File: src/rtl/pent_dram_pkg.sv
// pent_dram_pkg: phase/page constants, slot kinds and address helpers for pent_dram_seq
package pent_dram_pkg;
  localparam logic [2:0] PH_VROW  = 3'd0;
  localparam logic [2:0] PH_VCOL  = 3'd1;
  localparam logic [2:0] PH_VCAS  = 3'd2;
  localparam logic [2:0] PH_VDATA = 3'd3;
  localparam logic [2:0] PH_CROW  = 3'd4;
  localparam logic [2:0] PH_CCOL  = 3'd5;
  localparam logic [2:0] PH_CCAS  = 3'd6;
  localparam logic [2:0] PH_CDATA = 3'd7;
  localparam logic [2:0] PG_SCR0 = 3'd5;
  localparam logic [2:0] PG_SCR1 = 3'd7;
  localparam logic [2:0] PG_4000 = 3'd5;
  localparam logic [2:0] PG_8000 = 3'd2;
  typedef enum logic [1:0] {IDLE, CPU_ACC, REFRESH} slot_kind_t;
  // {row, col} source: bank bit page[2] is carried by CAS, not by the address
  function automatic logic [15:0] dram_addr(input logic [2:0] page, input logic [13:0] addr);
    return {page[1:0], addr};
  endfunction
  function automatic logic [1:0] cas_mask(input logic bank);
    return bank ? 2'b01 : 2'b10;
  endfunction
endpackage

File: src/rtl/pent_dram_refresh.sv
// pent_dram_refresh: refresh interval counter and pending-request flag
// clk, rst_n (async, active low); tick = end of an 8-phase slot; clr = refresh
// serviced; pend = refresh request outstanding.
module pent_dram_refresh #(
  parameter int REF_INT = 16
) (
  input  logic clk,
  input  logic rst_n,
  input  logic tick,
  input  logic clr,
  output logic pend
);
  localparam logic [7:0] RELOAD = 8'(REF_INT - 1);
  logic [7:0] cnt;
  always_ff @(posedge clk or negedge rst_n)
    if (!rst_n) begin
      cnt <= RELOAD;
      pend <= 1'b0;
    end else begin
      if (tick) cnt <= cnt == 8'd0 ? RELOAD : cnt - 8'd1;
      // expiry outranks a same-edge clear; requests do not queue
      pend <= (tick && cnt == 8'd0) ? 1'b1 : clr ? 1'b0 : pend;
    end
endmodule

File: src/rtl/pent_dram_seq.sv
// pent_dram_seq: 8-phase DRAM sequencer sharing 128K between video (PH0-3) and CPU (PH4-7)
// In : CLK, RESETn (async, active low), MREQn/WRn/RFSHn/A from the Z80,
//      PAGE/SCR from the 7FFD latch, VA from the raster counter.
// Out: MA, RASn, CASn[1:0] (bit0 pages 0-3, bit1 pages 4-7), WEn, VLATCH,
//      CLATCH, PH, REF_PEND. All outputs registered.
// PENT_CPU_RFSH_EN: Z80 refresh cycles become RAS-only refreshes and the
//      internal CBR refresh is removed (REF_PEND tied low).
module pent_dram_seq
  import pent_dram_pkg::*;
#(
  parameter int REF_INT = 16,
  parameter int MA_W = 8
) (
  input  logic            CLK,
  input  logic            RESETn,
  input  logic            MREQn,
  input  logic            WRn,
  input  logic            RFSHn,
  input  logic [15:0]     A,
  input  logic [2:0]      PAGE,
  input  logic            SCR,
  input  logic [13:0]     VA,
  output logic [MA_W-1:0] MA,
  output logic            RASn,
  output logic [1:0]      CASn,
  output logic            WEn,
  output logic            VLATCH,
  output logic            CLATCH,
  output logic [2:0]      PH,
  output logic            REF_PEND
);
  logic [2:0] ph_n, pg_q, cpu_pg, vid_pg;
  logic [13:0] a_q, addr;
  logic [15:0] vid_pa, cpu_pa;
  logic wr_q, wr, smp, vid, acc, rf;
  slot_kind_t kind_q, kind, kind_live;
  logic [MA_W-1:0] ma_d;
  logic ras_d, we_d, vl_d, cl_d;
  logic [1:0] cas_d;
`ifdef PENT_CPU_RFSH_EN
  assign REF_PEND = 1'b0;
`else
  pent_dram_refresh #(.REF_INT(REF_INT)) u_ref (
    .clk(CLK),
    .rst_n(RESETn),
    .tick(PH == PH_CDATA),
    .clr(rf && ph_n == PH_CCAS),
    .pend(REF_PEND)
  );
`endif
  // outputs are computed for the phase being entered (ph_n) so they appear aligned with PH
  always_comb begin
    ph_n = PH + 3'd1;
    smp = ph_n == PH_CROW;
`ifdef PENT_CPU_RFSH_EN
    kind_live = MREQn ? IDLE : !RFSHn ? REFRESH : A[15:14] != 2'b00 ? CPU_ACC : IDLE;
`else
    kind_live = (!MREQn && RFSHn && A[15:14] != 2'b00) ? CPU_ACC : REF_PEND ? REFRESH : IDLE;
`endif
    kind = smp ? kind_live : kind_q;
    addr = smp ? A[13:0] : a_q;
    wr = smp ? WRn : wr_q;
    cpu_pg = smp ? (A[15:14] == 2'b01 ? PG_4000 : A[15:14] == 2'b10 ? PG_8000 : PAGE) : pg_q;
    vid_pg = SCR ? PG_SCR1 : PG_SCR0;
    vid_pa = dram_addr(vid_pg, VA);
    cpu_pa = dram_addr(cpu_pg, addr);
    vid = !ph_n[2];
    acc = ph_n[2] && kind == CPU_ACC;
    rf = ph_n[2] && kind == REFRESH;
    ma_d = vid ? (ph_n == PH_VROW ? MA_W'(vid_pa[7:0]) : ph_n == PH_VCOL ? MA_W'(vid_pa[15:8]) : MA)
         : acc ? (ph_n == PH_CROW ? MA_W'(cpu_pa[7:0]) : ph_n == PH_CCOL ? MA_W'(cpu_pa[15:8]) : MA)
         : MA;
    ras_d = !(vid ? ph_n != PH_VROW : acc ? ph_n != PH_CROW : rf && (ph_n == PH_CCOL || ph_n == PH_CCAS));
    cas_d = (vid && ph_n >= PH_VCAS) ? cas_mask(vid_pg[2])
          : (acc && ph_n >= PH_CCAS) ? cas_mask(cpu_pg[2]) : 2'b11;
    we_d = (acc && ph_n >= PH_CCOL) ? wr : 1'b1;
    vl_d = ph_n == PH_VDATA;
    cl_d = acc && ph_n == PH_CDATA && wr;
`ifdef PENT_CPU_RFSH_EN
    if (rf && ph_n == PH_CROW) ma_d = MA_W'(addr[7:0]);
`else
    if (rf && ph_n != PH_CDATA) cas_d = 2'b00;
`endif
  end
  always_ff @(posedge CLK or negedge RESETn)
    if (!RESETn) begin
      PH <= PH_VROW;
      MA <= '0;
      RASn <= 1'b1;
      CASn <= 2'b11;
      WEn <= 1'b1;
      VLATCH <= 1'b0;
      CLATCH <= 1'b0;
      kind_q <= IDLE;
      a_q <= '0;
      wr_q <= 1'b1;
      pg_q <= '0;
    end else begin
      PH <= ph_n;
      MA <= ma_d;
      RASn <= ras_d;
      CASn <= cas_d;
      WEn <= we_d;
      VLATCH <= vl_d;
      CLATCH <= cl_d;
      kind_q <= kind;
      a_q <= addr;
      wr_q <= wr;
      pg_q <= cpu_pg;
    end
endmodule

File: config.mk
export PLATFORM = asap7
export DESIGN_NAME = pent_dram_seq
export DESIGN_NICKNAME = d
export VERILOG_FILES = /design/src/rtl/pent_dram_pkg.sv /design/src/rtl/pent_dram_refresh.sv /design/src/rtl/pent_dram_seq.sv
export SDC_FILE = /design/constraint.sdc
export NUM_CORES = 1
export LEC_CHECK = 0
export BUFFER_PORTS_ARGS = -buffer_cell BUFx4_ASAP7_75t_R
export CORE_UTILIZATION = 50
export CORNER = TC
export CTS_CLUSTER_DIAMETER = 15
export CTS_CLUSTER_SIZE = 20
export DETAILED_ROUTE_END_ITERATION = 16
export PLACE_DENSITY = 0.76
export SYNTH_ARGS = -nofsm -noshare
export SYNTH_HDL_FRONTEND = slang
export SYNTH_SLANG_ARGS = --single-unit
File: constraint.sdc
# times in ps, capacitances in fF
create_clock -name CLK -period 310 [get_ports CLK]
set_input_delay 31 -clock CLK [delete_from_list [all_inputs] [get_ports CLK]]
set_output_delay 31 -clock CLK [all_outputs]
set_load 5 [all_outputs]
; ---- Word level (Yosys, flattened, before mapping)
; Index checks and enable logic that the tools add are counted.
[classes]
n_addsub = 2
mul = 0
div_mod_pow = 0
magnitude_cmp = 3
n_eq_ne = 15
n_shift = 0
mux = 26
bitwise = 0
reduce_logical = 24
[ops]
columns = op, n
row1 = two-way mux 8 bit, 7
row2 = two-way mux 2 bit, 9
row3 = equality test 3 bit (second input constant), 5
row4 = two-way mux 14 bit, 1
row5 = logical AND 1 bit, 13
row6 = two-way mux 3 bit, 3
row7 = logical NOT 8 bit, 1
row8 = subtractor 8 x 1 -> 8 bit (second input constant), 1
row9 = greater-or-equal comparator 3 bit (second input constant), 2
row10 = two-way mux 1 bit, 6
row11 = != test 3 bit (second input constant), 2
row12 = nonzero test 3 bit, 2
row13 = equality test 2 x 1 -> 1 bit (second input constant), 2
row14 = equality test 2 bit (second input constant), 2
row15 = nonzero test 2 bit, 2
row16 = adder 3 x 1 -> 3 bit (second input constant), 1
row17 = equality test 3 x 1 -> 1 bit (second input constant), 1
row18 = equality test 3 x 2 -> 1 bit (second input constant), 1
row19 = greater-or-equal comparator 3 x 2 -> 1 bit (second input constant), 1
row20 = logical NOT 1 bit, 3
row21 = logical NOT 3 bit, 1
row22 = != test 3 x 1 -> 1 bit (second input constant), 1
row23 = AND reduction 3 bit, 1
row24 = != test 2 x 1 -> 1 bit (second input constant), 1
row25 = logical OR 1 bit, 1
[word_totals]
reg_bits = 46
latchBits = 0
ram_bits = 0
mem_bits_ro = 0
inputBits = 39
mem_count = 0

; ---- Logic depth before layout (Yosys ltp)
; Gate-level depths: netlist of run 1.
[logic_depth]
depth_word = 11
mapped_depth = 7
mapped_depth_nobuf = 5

; ---- Modules after synthesis
; A second synthesis of run 1 with hierarchy kept.
[hier_totals]
cells_unflattened = 213
area_unflattened_um2 = 30.370
[by_module_without_submodules]
columns = module, instances, cells_each, area_each_um2, seq_area_each_um2
row1 = pent_dram_seq, 1, 178, 24.261, 10.993
row2 = pent_dram_refresh, 1, 35, 6.109, 3.412

; ---- Least setup slack after synthesis of run 1
; Ideal clock, no wire load.
[synth_path]
path_kind = register to register
startpoint = register PH[0]
endpoint = register u_ref.pend
setup_ps = 18.9
arrival_time_ps = 245.4
t_required_ps = 291.1
path_slack_ps = 45.6
stages_incl_launch_ff = 6
n_path_buf = 0
synth_period_minus_slack_ps = 264.4
path_cell_list = DFFASRHQNx1 -> NOR2x2 -> AND5x2 -> AND3x1 -> AND3x1 -> AO21x2
[synth_via]
elab_chain_cells = 7
elab_cells_between_ends = 11
classes_between = 1 x add/sub / 4 x eq/ne / 2 x mux / 4 x reduce/logical
[synth_lines]
columns = item, line
row1 = from (decl), pent_dram_seq.sv:29  ; output logic [2:0] PH,
row2 = from (signal assigned), pent_dram_seq.sv:99  ; PH <= ph_n;
row3 = adder 3 x 1 -> 3 bit, pent_dram_seq.sv:53  ; ph_n = PH + 3'd1;
row4 = equality test 3 bit, pent_dram_seq.sv:54  ; smp = ph_n == PH_CROW;
row5 = two-way mux 2 bit, pent_dram_seq.sv:60  ; kind = smp ? kind_live : kind_q;
row6 = equality test 2 bit, pent_dram_seq.sv:69  ; rf = ph_n[2] && kind == REFRESH;
row7 = logical AND 1 bit, pent_dram_seq.sv:69
row8 = logical AND 1 bit, pent_dram_seq.sv:47  ; .clr(rf && ph_n == PH_CCAS),
row9 = nonzero test 2 bit (no line), -
row10 = to (signal assigned), pent_dram_refresh.sv:22  ; pend <= (tick && cnt == 8'd0) ? 1'b1 : clr ? 1'b0 : pend;
row11 = to (decl), pent_dram_refresh.sv:11  ; output logic pend
; Parallel ways exist; a longest one is shown, timed or not.
; A chain may end at the register's enable or synchronous reset.

; ---- Worst setup path after layout of run 1
; Ends and elaborated chain as after synthesis.

==> metrics, run 1 <==
most frequent cells in the layout=56 x BUFx4, 38 x DFFASRHQNx1, 38 x TIEHIx1; share of cells above drive strength 1=0.397; FMAX=3450 MHz; Port Buffers=56; number of synthesized register bits=38; Skew-Pair Late Insertion Delay=54 ps; M3 routed WL=286 um; critical path type=register to register; routed wl M4=62 um; largest net degree at the start of global routing=39; Vias/cell=6.04; Area growth syn-to-layout=31.8%; RSZ-0062 raised after global routing=false; core area=59.2 sq um; antenna diode count=0; die width=9.86 um; critical path peak fanout=9; post-synthesis sequential area ratio=0.466; Slew @ Worst Pin=103 ps; Vias=2222; relative slew slack=0.679; Clock Skews=5.97 ps; Buf/Inv on CP=0; Initial Util=0.522; CTS Hold Bufs=6; top cell type's share of synthesized area=0.466; nature of the critical path endpoint=register; final cell count without fillers=368; clock-pin slew on the worst setup and hold paths=35 ps; Finish-stage setup viols=0; DR DRC count=0; max_cap viols=0; worst path cell trace=NOR2x2 -> AND5x2 -> AND3x1 -> AND3x1 -> AO21x2; Startpoint Class=register; TritonRoute pass-1 iters=3; first-pass GRT wire length=1010 um; most frequent CP cell=AND3x1; worst hold slack=1.67 ps; ratio of final minimum period to clock period=0.936; most common cell after layout, fill and taps aside=BUFx4; Static Leak=0.0328 uW; HP Class=primary input to asynchronous set/reset pin; CP peak stage delay=90 ps; clock tree buffer depth=2; Pins Over Slew Limit=0; CTS tree=done; cell count after placement=353; post-DR wirelength/cell=1.63 um; most common flop cell mapped by yosys=DFFASRHQNx1; Overflow after GRT=0; library cells used by synthesis=33; fin util=0.688; vias in the first global route=2107; dominant cell type by area after synthesis=DFFASRHQNx1; root buffer cell=BUFx2; delay-heaviest family, CP=simple AND/OR/NAND/NOR gates; HPWL Detailed=459 um; critical path arrival=328 ps; GRT Total Usage=0.0805; WP data required=347 ps; Critical Path Slowest Stage Cell=DFFASRHQNx1; GP Congestion=0.550; mean post-synth cell area=0.148 sq um; IO Pins=57; Setup Fix Bufs, Post-CTS=0; Synth Cell Area=30.9 sq um; Final Critical Period=290 ps; VDD IR max=0.00209 V; die footprint=97.2 sq um; cells after synthesis=208; Post-CTS Resized=0; post-route ant nets=0; asr flop ratio synth=1.00; pwr dens=6080 mW/mm^2; final-stage net count=350; CTS Buf Count=5; clock net sink count=38; Routed WL=599 um; Final Hold Viols=0; CTS H-tree depth=2; DRT M2 WL=222 um; Die H=9.86 um; dominant cells by area after synthesis=DFFASRHQNx1 47%, AO21x1 5.4%, NAND2x1 5.1%; FP Rows=28; run status=finished clean; setup tns final=0 ps; yosys warns=1; 1st-iter DRT viols=38
==> metal layers <==
layer | up-vias | track usage | part of all wire
M6 | 0 | 0 | 0
M7 | - | 0 | 0
M2 | 1192 | 0.184 | 0.37
M1 | 861 | - | -
M5 | 0 | 0.0304 | 0.045
M3 | 140 | 0.155 | 0.48
M4 | 29 | 0.0254 | 0.10
==> final timing paths <==
| path | startpoint | endpoint | slack [ps] | depth (start not counted) |
|---|---|---|---|---|
| max | PH[0] | u_ref.pend | 20 | 5 |
| min | RESETn | a_q[13] | 2 | 2 |
| max reg2reg | PH[0] | u_ref.pend | 20 | 5 |
| min reg2reg | u_ref.cnt[7] | u_ref.cnt[7] | 60 | 1 |
| max in group asynchronous | RESETn | u_ref.cnt[1] | 246 | 2 |
| min in group CLK | A[8] | a_q[8] | 16 | 3 |
==> cell type report <==
cell class | count | area, sq um
tie cells | 38 | 1.66
inverters | 26 | 1.14
well taps | 56 | 1.63
repair buffers | 71 | 6.98
multi-input cells | 131 | 14.1
clock inverters | 1 | 0.0875
fillers | 328 | 18.5
clock buffers | 7 | 0.744
flip-flops and latches | 38 | 14.4
==> cells by family (layout without fill, tap and decap cells) <==
group	after synthesis	count (layout)	synth area share
AND/OR/NAND/NOR	62	62	0.190
flip-flops	38	38	0.466
AO/OA/AOI/OAI	59	59	0.216
other	1	38	0.00142
XOR/XNOR	7	7	0.0364
buffers and inverters	38	105	0.0770
adder cells (fa/ha/maj)	3	3	0.0127
==> per-stage QoR <==
step | area, sq um | worst slack (ps) | total power (uW)
finish | 40.7 | 19.8 | 248
global route | 40.7 | 11.5 | 255
CTS | 40.6 | 20.3 | 248
detailed placement | 39.4 | 26.5 | 158
global placement | 39.4 | 30.5 | 157
floorplan | 32.5 | 45.6 | 136
==> cell usage after synthesis (2+ instances only) <==
| library cell | instances |
|---|---|
| OR2x2 | 2 |
| OR3x1 | 9 |
| NOR2x1 | 10 |
| OA22x2 | 2 |
| MAJx2 | 3 |
| DFFASRHQNx1 | 38 |
| AND3x1 | 8 |
| AO21x1 | 19 |
| INVx1 | 26 |
| OA211x2 | 7 |
| BUFx3 | 2 |
| XOR2x2 | 2 |
| AND2x2 | 9 |
| BUFx2 | 7 |
| BUFx6f | 2 |
| AOI21x1 | 5 |
| XNOR2x2 | 5 |
| OAI21x1 | 5 |
| OA21x2 | 11 |
| NAND2x1 | 18 |
| AOI211x1 | 6 |
==> sequential cells by signal (all words and copies together), names as in the netlist <==
register,count
RASn,1
WEn,1
CLATCH,1
MA,8
pg_q,3
u_ref.pend,1
kind_q,2
wr_q,1
VLATCH,1
a_q,6
CASn,2
u_ref.cnt,8
PH,3
==> power by group <==
| part | internal [uW] | leakage (uW) | switching [uW] | total (uW) |
|---|---|---|---|---|
| clock network | 42.3 | 0.000989 | 50.0 | 92.2 |
| registers | 109 | 0.00656 | 3.06 | 112 |
| logic | 23.6 | 0.0252 | 20.1 | 43.7 |
| total | 175 | 0.0328 | 73.1 | 248 |
(Power assumes the default switching activity.)
==> run 2: changes to the inputs <==
--- a/config.mk
+++ b/config.mk
@@ -12,6 +12,7 @@
 export CTS_CLUSTER_SIZE = 20
 export DETAILED_ROUTE_END_ITERATION = 16
 export PLACE_DENSITY = 0.76
+export RECOVER_POWER = 25
 export SYNTH_ARGS = -nofsm -noshare
 export SYNTH_HDL_FRONTEND = slang
 export SYNTH_SLANG_ARGS = --single-unit
==> run 2 against run 1 <==
Non-clock buffer count stayed put. Global-route usage did not move. Utilization about the same. Clock power barely moved. Sequential power about the same. First-iteration DRC count stayed put. Sequential cell count did not move. Hold slack improved by 14 ps. Sequential share of layout area barely moved. Clock skew unchanged. Critical path depth is the same. Routed wire length is the same.
==> metrics, run 2 (same netlist as run 1, synthesis figures left out) <==
largest net degree at the start of global routing=39 (unchanged); critical path type=register to register; switching fraction of total power=0.295 (about the same); share of cells above drive strength 1=0.397 (unchanged); Area growth syn-to-layout=31.7% (about the same); vias in the first global route=2107 (unchanged); most frequent cells in the layout=55 x BUFx4, 38 x DFFASRHQNx1, 38 x TIEHIx1; Fill cells=329 (+0.30%); Final Instance Area=40.7 sq um (about the same); CTS tree=done; clock share of power=0.372 (about the same); reg2reg end=u_ref.pend; worst hold path endpoint=a_q[8]; IO Pins=57 (unchanged); Vias=2222 (unchanged); GRT Total Usage=0.0805 (unchanged); FP Rows=28 (unchanged); max_cap viols=0 (unchanged); antenna diode count=0 (unchanged); RSZ-0062 raised after global routing=false; HP Start=A[8]; hold depth=3; die width=9.86 um (unchanged); Overflow after GRT=0 (unchanged); Vias/cell=6.04 (unchanged); cell internal pwr=174 uW (about the same); 1st-iter DRT viols=38 (unchanged); ratio of final minimum period to clock period=0.936 (unchanged); R2R setup slack=20 ps (about the same); core area=59.2 sq um (unchanged); critical path peak fanout=9 (unchanged); setup tns final=0 ps (unchanged); WP data required=347 ps (about the same); Initial Util=0.522 (unchanged); Setup Fix Bufs, Post-CTS=0 (unchanged); Die H=9.86 um (unchanged); post-route ant nets=0 (unchanged); die footprint=97.2 sq um (unchanged); critical path arrival=328 ps (about the same); CTS Buf Count=5 (unchanged); Skew-Pair Late Insertion Delay=54 ps (about the same); Final Hold Viols=0 (unchanged); Logic pwr share=0.176 (about the same); sw power=73.1 uW (about the same); Cell Area, Placed=39.4 sq um (unchanged); most common cell after layout, fill and taps aside=BUFx4; FMAX=3450 MHz (unchanged); register share of total power=0.452 (about the same); HP Class=primary input to register; Clock Skews=5.97 ps (unchanged); Final Critical Period=290 ps (unchanged); Static Leak=0.0327 uW (-0.16%); Finish-stage setup viols=0 (unchanged); Routed WL=599 um (unchanged); root buffer cell=BUFx2; clock tree buffer depth=2 (unchanged); FF-to-FF path depth=5 (unchanged); post-DR wirelength/cell=1.63 um (unchanged); first-pass GRT wire length=1010 um (unchanged); GP Congestion=0.550 (unchanged); CTS H-tree depth=2 (unchanged); pwr dens=6090 mW/mm^2 (about the same); run status=finished clean; relative slew slack=0.428 (-0.251); TritonRoute pass-1 iters=3 (unchanged); Startpoint Class=register; biggest regs=MA (8), u_ref.cnt (8), a_q (6); final-stage net count=350 (unchanged); Reg-to-Reg Start=PH[0]; clock net sink count=38 (unchanged); VDD IR max=0.00209 V (about the same); nature of the critical path endpoint=register; Pins Over Slew Limit=0 (unchanged); Port Buffers=56 (unchanged); HPWL Detailed=459 um (unchanged); DR DRC count=0 (unchanged); Slew @ Worst Pin=183 ps (+80.3 ps); clock-pin slew on the worst setup and hold paths=35 ps (about the same)
run 2: cell count changes in the layout (fill, tap and decap cells not counted):
| cell | change |
|---|---|
| BUFx4 | -1 |
| BUFx2 | +1 |
run 2: how the worst max path moves through the flow:
stage / depth (start not counted) / startpoint / slack, ps / end
final: 5 / PH[0] / 20 / u_ref.pend
after global routing: 6 / PH[0] / 12 / MA[3]
after CTS: 5 / PH[0] / 20 / u_ref.pend
after detailed placement: 6 / PH[0] / 26 / MA[1]
after global placement: 7 / PH[1] / 30 / MA[5]
after floorplan: 5 / PH[0] / 46 / u_ref.pend
run 2: area by class of cell:
type	count	area, sq um	share of cell area
Clock buffer	7	0.744	0.0183
Clock inverter	1	0.0875	0.00215
Inverter	26	1.14	0.0280
Multi-Input combinational cell	131	14.1	0.346
Sequential cell	38	14.4	0.354
Tap cell	56	1.63	0.0401
Tie cell	38	1.66	0.0409
Timing Repair Buffer	71	6.95	0.171
run 2: metrics by stage:
step / setup slack (ps) / total power (uW) / std cells / utilization / hold slack (ps)
floorplan: 45.6 / 136 / 245 / - / 4.33
global placement: 30.5 / 157 / 353 / 0.665 / 53.5
detailed placement: 26.5 / 158 / 353 / 0.665 / 53.8
CTS: 20.3 / 248 / 367 / 0.686 / 0.599
global route: 11.5 / 254 / 368 / 0.687 / 11.9
finish: 19.8 / 248 / 368 / 0.687 / 15.7
run 2: power by group through the flow:
stage          combinational [uW]  sequential (uW)  clock (uW)
6_report                     43.6              112        92.2
4_1_cts                      43.6              112        92.3
3_5_place_dp                 42.2              115           0
3_3_place_gp                 42.0              115           0
5_1_grt                      45.7              112        96.9
2_1_floorplan                21.3              115           0
run 2: critical path: stages (launching register included):
cell and delay [ps]:
DFFASRHQNx1 90, NOR2x2 36, AND5x2 54, AND3x1 33, AND3x1 37, AO21x2 22
run 2: timing repair:
item,4_1_cts,5_1_grt
endpoints found under the hold margin,34,1
hold buffers,6,1
gates resized for setup,0,0
run 2: metal layers:
layer | routed length [um] | vias up | GRT usage
M7 | 0 | - | 0
M5 | 27 | 0 | 0.0304
M6 | 0 | 0 | 0
M3 | 286 | 140 | 0.155
M2 | 222 | 1192 | 0.184
M4 | 62 | 29 | 0.0254
M1 | - | 861 | -
==> run 3: changes to the inputs <==
--- a/config.mk
+++ b/config.mk
@@ -13,6 +13,9 @@
 export DETAILED_ROUTE_END_ITERATION = 16
 export PLACE_DENSITY = 0.76
 export RECOVER_POWER = 25
+export SETUP_SLACK_MARGIN = 10.0
 export SYNTH_ARGS = -nofsm -noshare
 export SYNTH_HDL_FRONTEND = slang
+export SYNTH_HIERARCHICAL = 1
+export SYNTH_MINIMUM_KEEP_SIZE = 0
 export SYNTH_SLANG_ARGS = --single-unit
==> run 3 against run 2 <==
Via count fell by 2.0%. Critical endpoint is now MA[4]. Cell count is 1.1% higher. Sequential share of layout area is 0.48 points higher. Non-clock buffer count did not move. Hold slack worse by 5.1 ps. Clock skew decreased by 1.7 ps. Register-to-register slack better by 4 ps. Combinational power is 3% lower.
==> metrics, run 3 <==
GP Congestion=0.570 (+3.6%); Critical Path Slowest Stage Cell=DFFASRHQNx1; max_cap viols=0 (unchanged); vias in the first global route=1968 (-6.6%); dominant cell type by area after synthesis=DFFASRHQNx1; Setup Fix Bufs, Post-CTS=0 (unchanged); Buf/Inv on CP=1 (+1); CTS H-tree depth=2 (unchanged); Fill cells=320 (-2.7%); ratio of final minimum period to clock period=0.922 (-0.0145); post-synthesis sequential area ratio=0.474 (+0.00784); Startpoint Class=register; register area=14.4 sq um (unchanged); most frequent cells in the layout=55 x BUFx4, 38 x DFFASRHQNx1, 38 x TIEHIx1; final-stage net count=354 (+1.1%); Clock Skews=4.31 ps (-1.66 ps); share of cells above drive strength 1=0.411 (+0.0140); clock tree buffer depth=2 (unchanged); relative slew slack=0.457 (+0.0283); Port Buffers=56 (unchanged); first-pass GRT wire length=874 um (-14%); Routed WL=526 um (-12%); pwr dens=6110 mW/mm^2 (+0.37%); asr flop ratio synth=1.00 (unchanged); run status=finished clean; Final Critical Period=286 ps (-4.49 ps); Pins Over Slew Limit=0 (unchanged); Overflow after GRT=0 (unchanged); TritonRoute pass-1 iters=3 (unchanged); number of synthesized register bits=38 (unchanged); DR DRC count=0 (unchanged); CTS Hold Bufs=3 (-3); critical path type=register to register; critical path peak fanout=11 (+2); Setup WS pre-CTS=32.0 ps (+5.48 ps); FMAX=3500 MHz (+1.6%); setup tns final=0 ps (unchanged); library cells used by synthesis=29 (-12%); routed wl M4=50 um (-19%); clock net sink count=38 (unchanged); Final Instance Area=40.1 sq um (-1.3%); antenna diode count=0 (unchanged); CTS tree=done; worst path cell trace=NOR2x1 -> AND2x2 -> AOI211x1 -> BUFx3 -> OAI21x1 -> OA21x2; core area=58.4 sq um (-1.4%); mean post-synth cell area=0.143 sq um (-4.0%); Post-CTS Resized=0 (unchanged); yosys warns=33 (+32); root buffer cell=BUFx2; 1st-iter DRT viols=18 (-53%); most frequent cell after synthesis=DFFASRHQNx1; DRT M2 WL=198 um (-11%); die footprint=95.9 sq um (-1.3%); Skew-Pair Late Insertion Delay=54 ps (about the same); nature of the critical path endpoint=register; WP data required=348 ps (about the same); RSZ-0062 raised after global routing=false; HP Class=primary input to register; biggest regs=MA (8), u_ref/cnt (8), a_q (6); top cell type's share of synthesized area=0.474 (+0.00784); delay-heaviest family, CP=simple AND/OR/NAND/NOR gates; Cell Area, Placed=38.8 sq um (-1.4%); Vias=2177 (-2.0%); M3 routed WL=240 um (-16%); GRT Total Usage=0.0709 (-0.00960); Slew @ Worst Pin=174 ps (-9.06 ps); Finish-stage setup viols=0 (unchanged); dominant cells by area after synthesis=DFFASRHQNx1 47%, NAND2x1 7.2%, OA211x2 5.8%; die width=9.79 um (-0.66%); final worst setup slack=24.3 ps (+4.49 ps); Vias/cell=5.85 (-3.1%); Final Hold Viols=0 (unchanged); Static Leak=0.0322 uW (-1.6%); multi-input combinational cell area=13.1 sq um (-6.5%); worst hold slack=10.7 ps (-5.07 ps); post-DR wirelength/cell=1.41 um (-13%); Area growth syn-to-layout=32.2%; critical path arrival=324 ps (-4 ps); post-route ant nets=0 (unchanged); most common flop cell mapped by yosys=DFFASRHQNx1; Synth Cell Area=30.4 sq um (-1.7%); clock-pin slew on the worst setup and hold paths=37 ps (about the same); Initial Util=0.520 (-0.00144); CP peak stage delay=74 ps (-16 ps); most common cell after layout, fill and taps aside=BUFx4; CTS Buf Count=5 (unchanged); Die H=9.79 um (-0.66%); IO Pins=57 (unchanged); synth cell count leaders=38 x DFFASRHQNx1, 36 x INVx1, 25 x NAND2x1; VDD IR max=0.00244 V (+17%); HPWL Detailed=424 um (-7.6%); largest net degree at the start of global routing=39 (unchanged); cells after synthesis=213 (+2.4%); FP Rows=28 (unchanged)
-- run 3: report_power, final --
group          leakage [uW]  switching [uW]  internal [uW]
sequential          0.00656            3.24            109
clock              0.000989            48.7           42.2
combinational        0.0246            19.2           23.1
-- run 3: layout make-up --
| cell class | instances | share of cell area |
|---|---|---|
| flip-flops and latches | 38 | 0.359 |
| inverters | 36 | 0.0392 |
| well taps | 56 | 0.0407 |
| clock inverters | 1 | 0.00218 |
| repair buffers | 71 | 0.172 |
| tie cells | 38 | 0.0414 |
| clock buffers | 7 | 0.0185 |
| multi-input cells | 125 | 0.327 |
-- run 3: cells by family after synthesis --
| logic type | share of synthesized area |
|---|---|
| other | 0.00288 |
| adder cells (fa/ha/maj) | 0.0130 |
| XOR/XNOR | 0.0317 |
| AO/OA/AOI/OAI | 0.216 |
| flip-flops | 0.474 |
| AND/OR/NAND/NOR | 0.172 |
| buffers and inverters | 0.0903 |
-- run 3: path summary, 6_finish.rpt --
path                       startpoint           end  slack (ps)  cells after the start
setup / recovery                PH[0]         MA[4]          24                      6
hold / removal                    WRn          wr_q          11                      3
setup reg to reg                PH[0]         MA[4]          24                      6
hold reg to reg                 PH[0]         PH[0]          51                      0
max in group asynchronous      RESETn  u_ref/cnt[0]         211                      2
min in group asynchronous      RESETn        VLATCH          17                      2
-- run 3: through the flow --
stage                      util  std cells  total power [uW]
after global placement    0.665        357               157
final                     0.688        372               245
after floorplan               -        249               135
after CTS                 0.683        368               246
after detailed placement  0.665        357               157
after global routing      0.688        372               253
-- run 3: routing by layer --
metal / global-route usage / vias up / share of wire
M1: - / 859 / -
M2: 0.165 / 1144 / 0.38
M3: 0.125 / 127 / 0.46
M4: 0.0243 / 47 / 0.095
M5: 0.0380 / 0 / 0.068
M6: 0 / 0 / 0
M7: 0 / - / 0
-- run 3: tightest hold or removal path, stage by stage --
cell	delay, ps
BUFx4	22
AND3x1	15
AO21x1	18
